`config.mk`:
```
export PLATFORM = asap7
export DESIGN_NAME = adc_sampler
export DESIGN_NICKNAME = d
export VERILOG_FILES = /design/src/rtl/adc_sampler_pkg.sv /design/src/rtl/adc_hyst_cmp.sv /design/src/rtl/adc_sampler.sv
export SDC_FILE = /design/constraint.sdc
export NUM_CORES = 1
export LEC_CHECK = 0
export ABC_AREA = 1
export ABC_CLOCK_PERIOD_IN_PS = 250
export BUFFER_PORTS_ARGS = -buffer_cell BUFx2_ASAP7_75t_R
export CORE_ASPECT_RATIO = 0.8
export CORE_MARGIN = 1
export CORE_UTILIZATION = 59
export CORNER = BC
export DETAILED_ROUTE_END_ITERATION = 10
export GPL_TIMING_DRIVEN = 0
export PLACE_DENSITY = 0.81
export SYNTH_ARGS = -nofsm -noshare
export SYNTH_HDL_FRONTEND = slang
export SYNTH_SLANG_ARGS = --single-unit
```
`constraint.sdc`:
```
# times in ps, capacitances in fF
create_clock -name clk -period 250 [get_ports clk]
set_input_delay 50 -clock clk [delete_from_list [all_inputs] [get_ports clk]]
set_output_delay 50 -clock clk [all_outputs]
set_load 10 [all_outputs]
```
`src/rtl/adc_sampler_pkg.sv`:
```
// Shared loctag ADC definitions: sampler FSM encoding, serial frame geometry and the
// default envelope thresholds that the loctag core also uses.
package adc_sampler_pkg;

  typedef enum logic [2:0] {
    StIdle,
    StSetup,
    StLow,
    StHigh,
    StQuiet
  } state_e;

  localparam int unsigned FrameBits = 16;
  localparam int unsigned DataBits  = 12;

  localparam logic [11:0] ThreshHiDefault = 12'd2048;
  localparam logic [11:0] ThreshLoDefault = 12'd1536;

endpackage

```
`src/rtl/adc_hyst_cmp.sv`:
```
// Registered set/clear hysteresis comparator producing the loctag envelope flag.
module adc_hyst_cmp
  import adc_sampler_pkg::*;
#(
  parameter int unsigned          DATA_BITS = DataBits,
  parameter logic [DATA_BITS-1:0] THRESH_HI = DATA_BITS'(ThreshHiDefault),
  parameter logic [DATA_BITS-1:0] THRESH_LO = DATA_BITS'(ThreshLoDefault)
) (
  input  logic                 clk,
  input  logic                 reset,
  input  logic [DATA_BITS-1:0] sample,
  input  logic                 strobe,
  output logic                 over_thresh
);

  logic over_q, over_d;

  // Between the two levels the flag keeps its previous value.
  always_comb begin
    over_d = over_q;
    if (strobe) begin
      if (sample >= THRESH_HI) begin
        over_d = 1'b1;
      end else if (sample < THRESH_LO) begin
        over_d = 1'b0;
      end
    end
  end

  always_ff @(posedge clk) begin
    if (!reset) begin
      over_q <= 1'b0;
    end else begin
      over_q <= over_d;
    end
  end

  assign over_thresh = over_q;

endmodule

```
`src/rtl/adc_sampler.sv`:
```
// Serial ADC front end: generates cs/sclk framing, deserialises each conversion and
// presents it as a one-cycle-valid sample with lead-bit check and envelope flag.
module adc_sampler
  import adc_sampler_pkg::*;
#(
  parameter int unsigned          CLK_DIV      = 2,
  parameter int unsigned          FRAME_BITS   = FrameBits,
  parameter int unsigned          DATA_BITS    = DataBits,
  parameter int unsigned          QUIET_CYCLES = 6,
  parameter logic [DATA_BITS-1:0] THRESH_HI    = DATA_BITS'(ThreshHiDefault),
  parameter logic [DATA_BITS-1:0] THRESH_LO    = DATA_BITS'(ThreshLoDefault)
) (
  input  logic                 clk,
  input  logic                 reset,
  input  logic                 en,
  output logic                 adc_cs,
  output logic                 adc_clk,
  input  logic                 adc_so,
  output logic [DATA_BITS-1:0] sample,
  output logic                 sample_valid,
  output logic                 lead_err,
  output logic                 over_thresh
);

  localparam int unsigned DivMax = (CLK_DIV > QUIET_CYCLES) ? CLK_DIV : QUIET_CYCLES;
  localparam int unsigned DivW   = $clog2(DivMax + 1);
  localparam int unsigned BitW   = $clog2(FRAME_BITS);

  localparam logic [DivW-1:0] DivLast   = DivW'(CLK_DIV - 1);
  localparam logic [DivW-1:0] QuietLast = DivW'(QUIET_CYCLES - 1);
  localparam logic [BitW-1:0] BitLast   = BitW'(FRAME_BITS - 1);

  state_e                state_q, state_d;
  logic [DivW-1:0]       div_q, div_d;
  logic [BitW-1:0]       bit_q, bit_d;
  logic [FRAME_BITS-1:0] shift_q, shift_d;
  logic                  cs_q, cs_d;
  logic                  sclk_q, sclk_d;
  logic [DATA_BITS-1:0]  sample_q, sample_d;
  logic                  valid_q, valid_d;
  logic                  lead_q, lead_d;
  logic                  div_done;

  always_comb begin
    state_d  = state_q;
    div_d    = div_q + 1'b1;
    bit_d    = bit_q;
    shift_d  = shift_q;
    cs_d     = cs_q;
    sclk_d   = sclk_q;
    sample_d = sample_q;
    lead_d   = lead_q;
    valid_d  = 1'b0;
    div_done = (div_q == DivLast);
    case (state_q)
      StIdle: begin
        div_d  = '0;
        cs_d   = 1'b1;
        sclk_d = 1'b1;
        if (en) begin
          state_d = StSetup;
          cs_d    = 1'b0;
        end
      end
      StSetup: begin
        if (div_done) begin
          state_d = StLow;
          div_d   = '0;
          bit_d   = '0;
          sclk_d  = 1'b0;
        end
      end
      StLow: begin
        // Capturing on the last low cycle lines up with the ADC's rising-edge sample point.
        if (div_done) begin
          state_d = StHigh;
          div_d   = '0;
          sclk_d  = 1'b1;
          shift_d = {shift_q[FRAME_BITS-2:0], adc_so};
        end
      end
      StHigh: begin
        if (div_done) begin
          div_d = '0;
          if (bit_q != BitLast) begin
            state_d = StLow;
            bit_d   = bit_q + 1'b1;
            sclk_d  = 1'b0;
          end else begin
            state_d  = StQuiet;
            cs_d     = 1'b1;
            sample_d = shift_q[DATA_BITS-1:0];
            lead_d   = |shift_q[FRAME_BITS-1:DATA_BITS];
            valid_d  = 1'b1;
          end
        end
      end
      StQuiet: begin
        if (div_q == QuietLast) begin
          div_d = '0;
          if (en) begin
            state_d = StSetup;
            cs_d    = 1'b0;
          end else begin
            state_d = StIdle;
          end
        end
      end
      default: state_d = StIdle;
    endcase
  end

  always_ff @(posedge clk) begin
    if (!reset) begin
      state_q  <= StIdle;
      div_q    <= '0;
      bit_q    <= '0;
      shift_q  <= '0;
      cs_q     <= 1'b1;
      sclk_q   <= 1'b1;
      sample_q <= '0;
      valid_q  <= 1'b0;
      lead_q   <= 1'b0;
    end else begin
      state_q  <= state_d;
      div_q    <= div_d;
      bit_q    <= bit_d;
      shift_q  <= shift_d;
      cs_q     <= cs_d;
      sclk_q   <= sclk_d;
      sample_q <= sample_d;
      valid_q  <= valid_d;
      lead_q   <= lead_d;
    end
  end

  // Fed with next-state values so the flag updates on the same edge as sample_valid.
  adc_hyst_cmp #(
    .DATA_BITS (DATA_BITS),
    .THRESH_HI (THRESH_HI),
    .THRESH_LO (THRESH_LO)
  ) u_hyst (
    .clk         (clk),
    .reset       (reset),
    .sample      (sample_d),
    .strobe      (valid_d),
    .over_thresh (over_thresh)
  );

  assign adc_cs       = cs_q;
  assign adc_clk      = sclk_q;
  assign sample       = sample_q;
  assign sample_valid = valid_q;
  assign lead_err     = lead_q;

endmodule

```
Word level (Yosys, flattened, before mapping)
Index checks and enable logic that the tools add are counted.
- register bits after elaboration: 43
- input port bits: 4
- output and inout port bits: 17
- word-level logic and storage cells: 78
- $add $sub $neg: 2
- order comparisons: 2
- eq/ne operators: 15
- multiplexer cells: 34
- bitwise operators: 1
- reductions and logical operators: 14
- operators with widths (operator ; count):
    12-bit two-way mux ; 3
    3-bit two-way mux ; 8
    2-bit != test (second input constant) ; 8
    1-bit two-way mux ; 15
    3-bit case mux with 5 select lines ; 1
    5-bit AND reduction ; 3
    12-bit >= comparator (second input constant) ; 1
    12-bit by 11-bit less-than comparator with 1-bit output (second input constant) ; 1
    4-bit two-way mux ; 3
    3-bit case mux with 3 select lines ; 1
    4-bit case mux with 2 select lines ; 1
    3-bit by 1-bit == test with 1-bit output (second input constant) ; 2
    3-bit by 2-bit == test with 1-bit output (second input constant) ; 2
    3-bit == test (second input constant) ; 2
    4-bit by 1-bit adder with 4-bit output (second input constant) ; 1
    4-bit != test (second input constant) ; 1
    1-bit case mux with 4 select lines ; 1
    2-bit AND reduction ; 2
    4-bit AND reduction ; 1
    2-bit nonzero test ; 2
    4-bit nonzero test ; 1
    4-bit OR reduction ; 1
    3-bit by 1-bit adder with 3-bit output (second input constant) ; 1
    3-bit zero test ; 1
    other kinds (5) ; 5

Logic depth before layout (Yosys ltp)
Gate-level depths: netlist of the first run.
- word-level depth: 7
- mapped depth: 8
- depth with buffers taken out: 7

Hierarchy
Synthesis of the first run repeated with hierarchy kept, for this count alone.
- cells, all modules: 268
- area total of the unflattened synthesis: 34.365 µm²
- by module, submodules not included (module ; instances ; cells each ; area an instance (µm²) ; seq. area each (µm²)):
    adc_sampler ; 1 ; 260 ; 33.403 ; 12.247
    adc_hyst_cmp ; 1 ; 8 ; 0.962 ; 0.292

Worst setup path after synthesis of the first run
OpenSTA, ideal clock, no wires.
- path kind: register to register
- start point: register state_q[0]
- end point: register state_q[0]
- library setup time: 13.9 ps
- arrival time: 175.7 ps
- required time: 236.1 ps
- setup slack: 60.4 ps
- cell stages (with the launch flop): 8
- path buffers: 0
- period minus slack after synthesis: 189.6 ps
- cell sequence: DFFHQNx1 NAND2x1 NOR2x1 NAND2x1 NAND2x1 NOR2x1 NAND2x1 AOI21x1
- word-level cells in the longest chain between the ends: 3
- elaborated cells on any way between the ends: 12
- those cells by class: eq/ne: 9; mux: 1; reduce/logical: 2
- ends and longest elaborated chain (item ; RTL line ; source):
    from (decl) ; adc_sampler.sv:33 ; state_e state_q, state_d;
    from (signal assigned) ; adc_sampler.sv:115 ; state_q <= StIdle;
    from (signal assigned) ; adc_sampler.sv:125 ; state_q <= state_d;
    3-bit == test, or another cell as far along ; adc_sampler.sv:55 ; case (state_q)
    2-bit != test (no line) ; -- ;
    5-bit AND reduction (no line) ; -- ;
Parallel ways exist; a longest one is shown, timed or not.
A chain may end at the register's enable or synchronous reset.

Worst setup path in the final report of the first run
Same ends and word-level chain as after synthesis.

==> impl_metrics.env, run 1 <==
export IMPL_netlist_area_um2=29.8
export IMPL_io_buffers=19
export IMPL_start_util_pct=60.9
export IMPL_ir_drop_uv=8620
export IMPL_die_height_um=8.36
export IMPL_area_growth_syn_to_layout_pct=12.9
export IMPL_worstPathCellList="NAND2x1 -> NOR2x1 -> NAND2x1 -> NAND2x1 -> NOR2x1 -> NAND2x1 -> AOI21x1"
export IMPL_ys_seq_elements=43
export IMPL_period_share_pct=84.2
export IMPL_worstPathArrival_ps=243
export IMPL_p_clk_share_pct=26.6
export IMPL_numCtsBuffers=5
export IMPL_die_width_um=9.95
export IMPL_p_seq_share_pct=43.3
export IMPL_cpMostUsedCell="NAND2x1"
export IMPL_intPower_uw=492
export IMPL_dieArea_um2=83.1
export IMPL_cts_tree="done"
export IMPL_cp_end_kind="flop"
export IMPL_postCtsHoldBufs=0
export IMPL_p_sw_uw=253
export IMPL_cts_sinks=43
export IMPL_yosysUniqueCellTypes=26
export IMPL_core_um2=49.0
export IMPL_final_core_util_pct=68.7
export IMPL_drtPass1Iterations=2
export IMPL_finalHoldViolations=0
export IMPL_worstMarginPinSlew_ps=55.6
export IMPL_clkTransAtPathRegs_ps=31
export IMPL_cts_root_buf="BUFx2"
export IMPL_yosys_warnings=1
export IMPL_finalPower_uw=745
export IMPL_maxSlewHeadroom_pct=82.6
export IMPL_drt_wl_total_um=425
export IMPL_hold_class="primary input to flop"
export IMPL_power_density_nw_per_um2=22100
export IMPL_io_pins=21
export IMPL_grt_usage_pct=6.87
export IMPL_worstPathMaxFanout=6
export IMPL_drv_cap=0
export IMPL_crit_path_max_incr_delay_ps=59
export IMPL_vias_per_cell=6.04
export IMPL_grt_setup_unrepaired="no"
export IMPL_cts_resized=0
export IMPL_grt_pass1_wl_um=734
export IMPL_swShare_pct=33.9
export IMPL_insertion_delay_ps=40
export IMPL_synthCells=223
export IMPL_drt_iter0_markers=31
export IMPL_worstPathRequired_ps=282
export IMPL_outcome="completed"
export IMPL_slowest_stage="DFFHQNx1"
export IMPL_nNetsFinal=253
export IMPL_rows=23
export IMPL_cts_setup_buffers=0
export IMPL_drive_above_1_share_pct=29.2
export IMPL_ys_seq_area_share_pct=42.1
export IMPL_fin_setup_tns_ps=0
export IMPL_grt_overflow_total=0
export IMPL_ctsHtreeMaxLevel=2
export IMPL_leakagePower_uw=0.0209
export IMPL_vias=1789
export IMPL_slew_violations=0
export IMPL_critical_path_class="flop to flop"
export IMPL_gp_congestion=0.499
export IMPL_hpwl_um=329
export IMPL_layout_commonest_cell="INVx1"
export IMPL_final_setup_viol_count=0
export IMPL_pwr_share_comb_pct=30.1
export IMPL_synth_area_per_cell_um2=0.134
export IMPL_syn_nets=227
export IMPL_drtAntennaViolNets=0
export IMPL_grt_max_degree=14
export IMPL_drt_wirelength_per_cell_um=1.44
export IMPL_layout_common_cells="INVx1 (44), DFFHQNx1 (43), BUFx2 (30)"
export IMPL_drc=0
export IMPL_num_antenna_cells=0
export IMPL_clock_fmax_ghz=4.75
export IMPL_clock_path_buffers=2
export IMPL_crit_path_start_kind="flop"
export IMPL_fin_crit_ps=211
export IMPL_placed_cell_area_um2=32.5
export IMPL_finalClockSkew_ps=4.63
export IMPL_grt_pass1_vias=1670
export IMPL_final_area_um2=33.6
-- worst paths after layout --
check	slack (ps)	cells past startpoint	start	end
worst max-delay path	39	7	state_q[0]	state_q[0]
worst min register to register	37	1	lead_err	lead_err
worst min-delay path	23	2	adc_so	shift_q[0]
worst max register to register	39	7	state_q[0]	state_q[0]
-- layer usage --
layer / share of wire (%) / wire length [um] / up-vias / GRT usage (%)
M1: - / - / 770 / -
M5: 2.8 / 12 / 0 / 2.39
M4: 9.4 / 40 / 13 / 2.55
M2: 47 / 198 / 924 / 17.7
M6: 0 / 0 / 0 / 0
M3: 41 / 173 / 82 / 11.2
M7: 0 / 0 / - / 0
-- Yosys cell counts, drive strengths merged --
| master | number | share of area [%] |
|---|---|---|
| INV | 46 | 6.9 |
| DFFHQN | 43 | 42 |
| AOI21 | 26 | 10 |
| NAND2 | 19 | 6.4 |
| OA21 | 18 | 6.2 |
| NOR2 | 12 | 4.1 |
| OAI22 | 12 | 5.9 |
| BUF | 10 | 3.5 |
| OAI21 | 8 | 3.1 |
| AO21 | 7 | 2.1 |
| NAND3 | 5 | 2.7 |
| AND2 | 4 | 1.2 |
| AND3 | 3 | 0.88 |
| XOR2 | 3 | 1.6 |
| AOI211 | 2 | 1.2 |
| OA211 | 2 | 0.78 |
| AND4 | 1 | 0.34 |
| AOI221 | 1 | 0.68 |
| OR4 | 1 | 0.34 |
-- logic make-up after synthesis --
family	after synthesis	synth area share (%)
xor gates and xnor gates	3	1.61
and+or+nand+nor	45	15.9
AOI/OAI and AO/OA	76	30.0
DFF	43	42.1
buffers and inverters	56	10.4
-- power groups by stage --
| stage | combinational, uW | sequential (uW) | clock (uW) |
|---|---|---|---|
| 2_1_floorplan | 202 | 331 | 0 |
| 3_3_place_gp | 222 | 334 | 0 |
| 3_5_place_dp | 224 | 334 | 0 |
| 4_1_cts | 224 | 323 | 201 |
| 5_1_grt | 233 | 325 | 207 |
| 6_report | 224 | 323 | 198 |
-- through the flow --
step	setup WS, ps	std cells	hold slack [ps]
detailed placement	45.0	288	36.1
CTS	41.6	296	21.2
finish	39.5	296	22.5
global placement	45.7	288	35.7
floorplan	60.4	223	35.0
global route	33.0	296	18.7
-- sequential cells by signal, summed over array words and instances, names as in the netlist --
register	cells
shift_q	16
sample	12
bit_q	4
div_q	3
state_q	3
adc_clk	1
adc_cs	1
lead_err	1
sample_valid	1
u_hyst.over_thresh	1
-- final cells by class --
class | instances | area [um^2]
buffer | 10 | 1.04
clock buffer | 8 | 1.11
fill | 263 | 15.3
inverter | 46 | 2.06
multi-input combinational | 124 | 14.2
sequential | 43 | 12.5
tap | 46 | 1.34
timing repair buffer | 19 | 1.39
-- worst max-delay path: cells and delay by family (launching register included) --
| kind | cells | cell delay [ps] |
|---|---|---|
| AO/OA/AOI/OAI | 1 | 9 |
| flip-flops | 1 | 59 |
| AND/OR/NAND/NOR | 6 | 131 |
(Power assumes the default switching activity.)
==> run 2, diff against run 1 <==
ABC_CLOCK_PERIOD_IN_PS = 178   (was 250)
CORE_UTILIZATION = 53   (was 59)
PLACE_DENSITY = 0.77   (was 0.81)
clock period = 178 ps   (was 250 ps; I/O delays follow)
==> run 2 against run 1 <==
  * Power grew 41%
  * Non-clock buffer count up 27
  * Critical path type unchanged
  * Final area increased by 8.1%
  * Clock power is 4% lower
  * Via count is 12% higher
  * First-iteration DRC count increased by 6.5%
  * Register-to-register slack got worse by 34 ps
  * Die area grew 8.8%
  * Sequential power grew 40%
  * Wire length grew 16%
  * Hold slack worse by 15 ps
  * Clock skew about the same
==> impl_metrics.env, run 2 (synthesized netlist as in run 1, its figures left out) <==
export IMPL_nNetsFinal=280
export IMPL_clkTransAtPathRegs_ps=32
export IMPL_worstPathRequired_ps=207
export IMPL_outcome="completed"
export IMPL_layout_common_cells="INVx1 (41), DFFHQNx1 (41), BUFx2 (30)"
export IMPL_clock_fmax_ghz=5.81
export IMPL_rows=24
export IMPL_core_um2=53.9
export IMPL_io_pins=21
export IMPL_largest_register_ffs=16
export IMPL_leakagePower_uw=0.0252
export IMPL_drv_cap=0
export IMPL_crit_path_start_kind="flop"
export IMPL_worstPathCellList="BUFx3 -> NAND2x1 -> NOR2x2 -> NAND2x2 -> NAND2x1 -> BUFx6f -> OAI22x1"
export IMPL_dieArea_um2=90.4
export IMPL_die_width_um=10.4
export IMPL_grt_setup_unrepaired="no"
export IMPL_grt_pass1_wl_um=809
export IMPL_ctsHtreeMaxLevel=2
export IMPL_drc=0
export IMPL_power_density_nw_per_um2=29000
export IMPL_crit_buf_inv=2
export IMPL_fin_crit_ps=172
export IMPL_grt_max_degree=14
export IMPL_drt_wl_total_um=493
export IMPL_cp_end_kind="flop"
export IMPL_grt_pass1_vias=1833
export IMPL_worstMarginPinSlew_ps=58.6
export IMPL_worstPathMaxFanout=10
export IMPL_worstSetupStartpoint="div_q[1]"
export IMPL_highest_layer="M5"
export IMPL_vias_per_cell=6.14
export IMPL_insertion_delay_ps=41
export IMPL_num_antenna_cells=0
export IMPL_gp_congestion=0.538
export IMPL_period_share_pct=96.7
export IMPL_worstPathArrival_ps=201
export IMPL_wl_m3_um=226
export IMPL_die_height_um=8.71
export IMPL_final_setup_viol_count=0
export IMPL_ir_drop_uv=5740
export IMPL_drive_above_1_share_pct=40.8
export IMPL_timing_final_ws_setup_ps=5.92
export IMPL_slowest_stage="DFFHQNx1"
export IMPL_slew_violations=0
export IMPL_crit_path_max_incr_delay_ps=39
export IMPL_hp_start="adc_so"
export IMPL_dp_slack_ps=-21.7
export IMPL_hpwl_um=347
export IMPL_instances_no_fill=325
export IMPL_area_growth_syn_to_layout_pct=22.1
export IMPL_drtPass1Iterations=3
export IMPL_path_delay_family="simple AND/OR/NAND/NOR gates"
export IMPL_cpMostUsedCell="NAND2x1"
export IMPL_cts_tree="done"
export IMPL_postCtsHoldBufs=0
export IMPL_drt_wirelength_per_cell_um=1.52
export IMPL_io_buffers=19
export IMPL_finalHoldViolations=0
export IMPL_grt_usage_pct=6.88
export IMPL_vias=1996
export IMPL_top_register="shift_q"
export IMPL_cts_root_buf="BUFx2"
export IMPL_wl_m4_um=33
export IMPL_hold_ws_ps=7.70
export IMPL_routedLengthm2_um=218
export IMPL_maxSlewHeadroom_pct=81.7
export IMPL_clock_path_buffers=2
export IMPL_numCtsBuffers=5
export IMPL_finalClockSkew_ps=4.65
export IMPL_r2r_start="div_q[1]"
export IMPL_hold_class="primary input to flop"
export IMPL_grt_overflow_total=0
export IMPL_critical_path_class="flop to flop"
export IMPL_drtAntennaViolNets=0
export IMPL_start_util_pct=55.3
export IMPL_drt_iter0_markers=33
export IMPL_cts_sinks=43
export IMPL_dp_cells=290
==> run 2: cell types whose count changed in the layout (fill, tap and decap cells not counted), moves of 2 or more <==
cell,change
NOR2x2,+3
NOR2x1,-3
INVx1,-3
NAND2x2,+5
NAND2x1,-5
BUFx4f,+3
DFFHQNx1,-2
DFFHQNx2,+2
INVx2,+3
BUFx3,+22
BUFx6f,+3
==> run 2: worst register-to-register path: stages, from the launching register on <==
cell	delay, ps
DFFHQNx1	39
BUFx3	19
NAND2x1	17
NOR2x2	16
NAND2x2	17
NAND2x1	14
BUFx6f	20
OAI22x1	18
==> run 2: per-stage QoR <==
stage,total power [uW],setup TNS [ps],instance area [um^2],util [%]
2_1_floorplan,756,-52.9,29.9,-
3_3_place_gp,788,-344,32.7,60.6
3_5_place_dp,790,-404,32.7,60.6
4_1_cts,1020,-0.0803,34.6,64.3
5_1_grt,1080,0,36.4,67.5
6_report,1050,0,36.4,67.5
==> run 2: layout make-up <==
| class | count | area, um^2 |
|---|---|---|
| Fill cell | 273 | 17.5 |
| Multi-Input combinational cell | 124 | 14.6 |
| Sequential cell | 43 | 12.6 |
| Timing Repair Buffer | 46 | 3.85 |
| Inverter | 46 | 2.10 |
| Tap cell | 48 | 1.40 |
| Buffer | 10 | 1.17 |
| Clock buffer | 7 | 0.554 |
| Clock inverter | 1 | 0.102 |
==> run 2: repair_timing <==
action / in CTS / in global routing
setup buffers: 11 / 13
gates resized for setup: 7 / 11
pin swaps: 4 / 5
endpoints found under the setup margin: 30 / 29
cloned: 0 / 3
==> run 2: worst paths after layout <==
path,cells after the start,end,slack [ps]
hold / removal,2,shift_q[0],8
hold reg to reg,1,sample[5],37
setup / recovery,7,sample[7],6
setup reg to reg,7,sample[7],6
==> run 2: power breakdown <==
part           total, uW  switching [uW]  internal, uW
Clock                190             126          63.9
Combinational        413             240           174
Sequential           451            29.8           421
Total               1050             395           658
==> run 2: routing by layer <==
| layer | global-route usage [%] | up-vias |
|---|---|---|
| M5 | 2.35 | 0 |
| M4 | 2.08 | 18 |
| M6 | 0 | 0 |
| M7 | 0 | - |
| M1 | - | 824 |
| M2 | 16.6 | 1067 |
| M3 | 12.5 | 87 |
==> run 3, diff against run 2 <==
ABC_AREA = not set   (was 1)
==> run 3 against run 2 <==
  * The flow now finishes with violations (setup timing)
  * Die area is 1.7% lower
  * Via count is 4.2% higher
  * Sequential power decreased by 2%
  * Hold slack improved by 11 ps
  * Count of clock-buffer cells in the layout grew 1
  * Combinational power is 5.1% lower
  * Global-route usage is 0.40 points higher
  * Maximum frequency decreased by 9.2%
  * Clock skew decreased by 1.1 ps
  * Synthesized cell count up 1.8%
  * Final area shrank 2.1%
==> impl_metrics.env, run 3 <==
export IMPL_finalHoldViolations=0
export IMPL_worstPathArrival_ps=222
export IMPL_critical_path_class="flop to flop"
export IMPL_die_height_um=8.63
export IMPL_finalClockSkew_ps=3.52
export IMPL_outcome="finished with violations"
export IMPL_worstPathCellList="OR4x1 -> OR4x2 -> OR2x6 -> BUFx12f -> NAND2x1 -> OA211x2"
export IMPL_drc=0
export IMPL_layout_commonest_cell="INVx1"
export IMPL_slowest_stage="DFFHQNx2"
export IMPL_grt_overflow_total=0
export IMPL_n_fill_cell=297
export IMPL_grt_setup_unrepaired="yes"
export IMPL_clock_fmax_ghz=5.28
export IMPL_placed_cell_area_um2=32.5
export IMPL_final_area_um2=35.6
export IMPL_grt_usage_pct=7.28
export IMPL_worstPathMaxFanout=7
export IMPL_period_share_pct=106
export IMPL_power_density_nw_per_um2=30700
export IMPL_grt_max_degree=14
export IMPL_top_register="shift_q"
export IMPL_synth_top_cell_by_area="DFFHQNx1"
export IMPL_final_core_util_pct=66.5
export IMPL_fin_crit_ps=190
export IMPL_cts_root_buf="BUFx2"
export IMPL_nNetsFinal=280
export IMPL_num_antenna_cells=0
export IMPL_insertion_delay_ps=40
export IMPL_async_flop_share_pct=0
export IMPL_ctsHtreeMaxLevel=2
export IMPL_vias_per_cell=6.40
export IMPL_ys_seq_elements=43
export IMPL_netlist_area_um2=29.1
export IMPL_io_buffers=20
export IMPL_layout_common_cells="INVx1 (42), DFFHQNx1 (40), NAND2x1 (35)"
export IMPL_die_width_um=10.3
export IMPL_drive_above_1_share_pct=44.4
export IMPL_cts_tree="done"
export IMPL_synthCells=227
export IMPL_cts_sinks=43
export IMPL_instances_no_fill=325
export IMPL_crit_path_max_incr_delay_ps=47
export IMPL_yosys_warnings=1
export IMPL_synth_area_per_cell_um2=0.128
export IMPL_hold_class="primary input to flop"
export IMPL_core_um2=53.5
export IMPL_start_util_pct=54.4
export IMPL_violations="setup timing"
export IMPL_synth_top_cell_area_share_pct=43.0
export IMPL_largest_register_ffs=16
export IMPL_syn_nets=231
export IMPL_fin_setup_tns_ps=-144
export IMPL_leakagePower_uw=0.0268
export IMPL_cp_end_kind="flop"
export IMPL_drv_cap=0
export IMPL_maxSlewHeadroom_pct=86.7
export IMPL_gp_congestion=0.517
export IMPL_clock_path_buffers=2
export IMPL_crit_path_start_kind="flop"
export IMPL_grt_pass1_vias=1901
export IMPL_timing_final_ws_setup_ps=-11.5
export IMPL_synth_main_ff_cell="DFFHQNx1"
export IMPL_synth_commonest_cells="INVx1 (45), DFFHQNx1 (43), NAND2x1 (36)"
export IMPL_netlist_top_cells_area="DFFHQNx1 (43%), OA211x2 (14%), NAND2x1 (11%)"
export IMPL_worstPathRequired_ps=210
export IMPL_clkTransAtPathRegs_ps=30
export IMPL_grt_pass1_wl_um=852
export IMPL_ys_seq_area_share_pct=43.0
export IMPL_drt_iter0_markers=51
export IMPL_drtAntennaViolNets=0
export IMPL_rows=24
export IMPL_dp_cells=295
export IMPL_postCtsHoldBufs=0
export IMPL_slew_violations=0
export IMPL_drt_wirelength_per_cell_um=1.56
export IMPL_drtPass1Iterations=4
export IMPL_yosysUniqueCellTypes=29
export IMPL_ir_drop_uv=10400
export IMPL_io_pins=21
export IMPL_vias=2079
export IMPL_worstMarginPinSlew_ps=42.6
export IMPL_synth_most_common_cell="INVx1"
export IMPL_hpwl_um=340
export IMPL_final_setup_viol_count=25
export IMPL_area_growth_syn_to_layout_pct=22.2
export IMPL_drt_wl_total_um=508
export IMPL_dieArea_um2=88.8
export IMPL_numCtsBuffers=5
-- run 3: worst paths after layout --
path | startpoint | endpoint | slack [ps] | cells after the start
setup / recovery | bit_q[0] | sample[7] | -12 | 6
hold / removal | reset | bit_q[1] | 19 | 3
setup reg to reg | bit_q[0] | sample[7] | -12 | 6
hold reg to reg | adc_clk | adc_clk | 46 | 2
-- run 3: metal layers --
layer / routed length [um] / track usage (%) / share of wire [%]
M6: 0 / 0 / 0
M2: 234 / 18.1 / 46
M4: 38 / 2.37 / 7.5
M7: 0 / 0 / 0
M3: 223 / 13.0 / 44
M5: 13 / 2.03 / 2.6
-- run 3: repair_timing --
action	CTS	global route
cloned	1	0
gates resized for setup	7	3
pin swaps	9	1
endpoints found under the setup margin	36	35
setup buffers	17	5
-- run 3: report_power, final --
part	internal, uW	switching [uW]	total (uW)
Sequential	420	21.5	441
Clock	140	122	262
Combinational	190	202	392
-- run 3: worst max-delay path, delay by kind of cell, from the launching register on --
kind | cells | cell delay [ps]
and+or+nand+nor | 4 | 94
DFF | 1 | 47
AOI/OAI and AO/OA | 1 | 20
buffers and inverters | 1 | 16
-- run 3: logic make-up (layout without fill, tap and decap cells) --
group / count (synthesis) / after routing / share of synthesized area [%]
AOI/OAI and AO/OA: 55 / 55 / 22.0
xor gates and xnor gates: 3 / 3 / 1.65
buffers and inverters: 58 / 108 / 11.6
DFF: 43 / 43 / 43.0
and+or+nand+nor: 68 / 68 / 21.7
-- run 3: final cells by class --
type | instances | area [um^2] | share of cell area (%)
Timing Repair Buffer | 43 | 3.59 | 10.1
Multi-Input combinational cell | 126 | 13.6 | 38.1
Inverter | 45 | 2.01 | 5.65
Sequential cell | 43 | 12.6 | 35.3
Buffer | 12 | 1.41 | 3.97
Clock buffer | 8 | 1.04 | 2.91
Tap cell | 48 | 1.40 | 3.93
-- run 3: stage by stage --
step	worst slack, ps	hold WS (ps)	total power (uW)
2_1_floorplan	-35.1	37.6	730
3_3_place_gp	-49.6	39.3	763
3_5_place_dp	-48.5	40.1	765
4_1_cts	-9.88	18.4	1070
5_1_grt	-15.0	19.6	1130
6_report	-11.5	18.8	1100
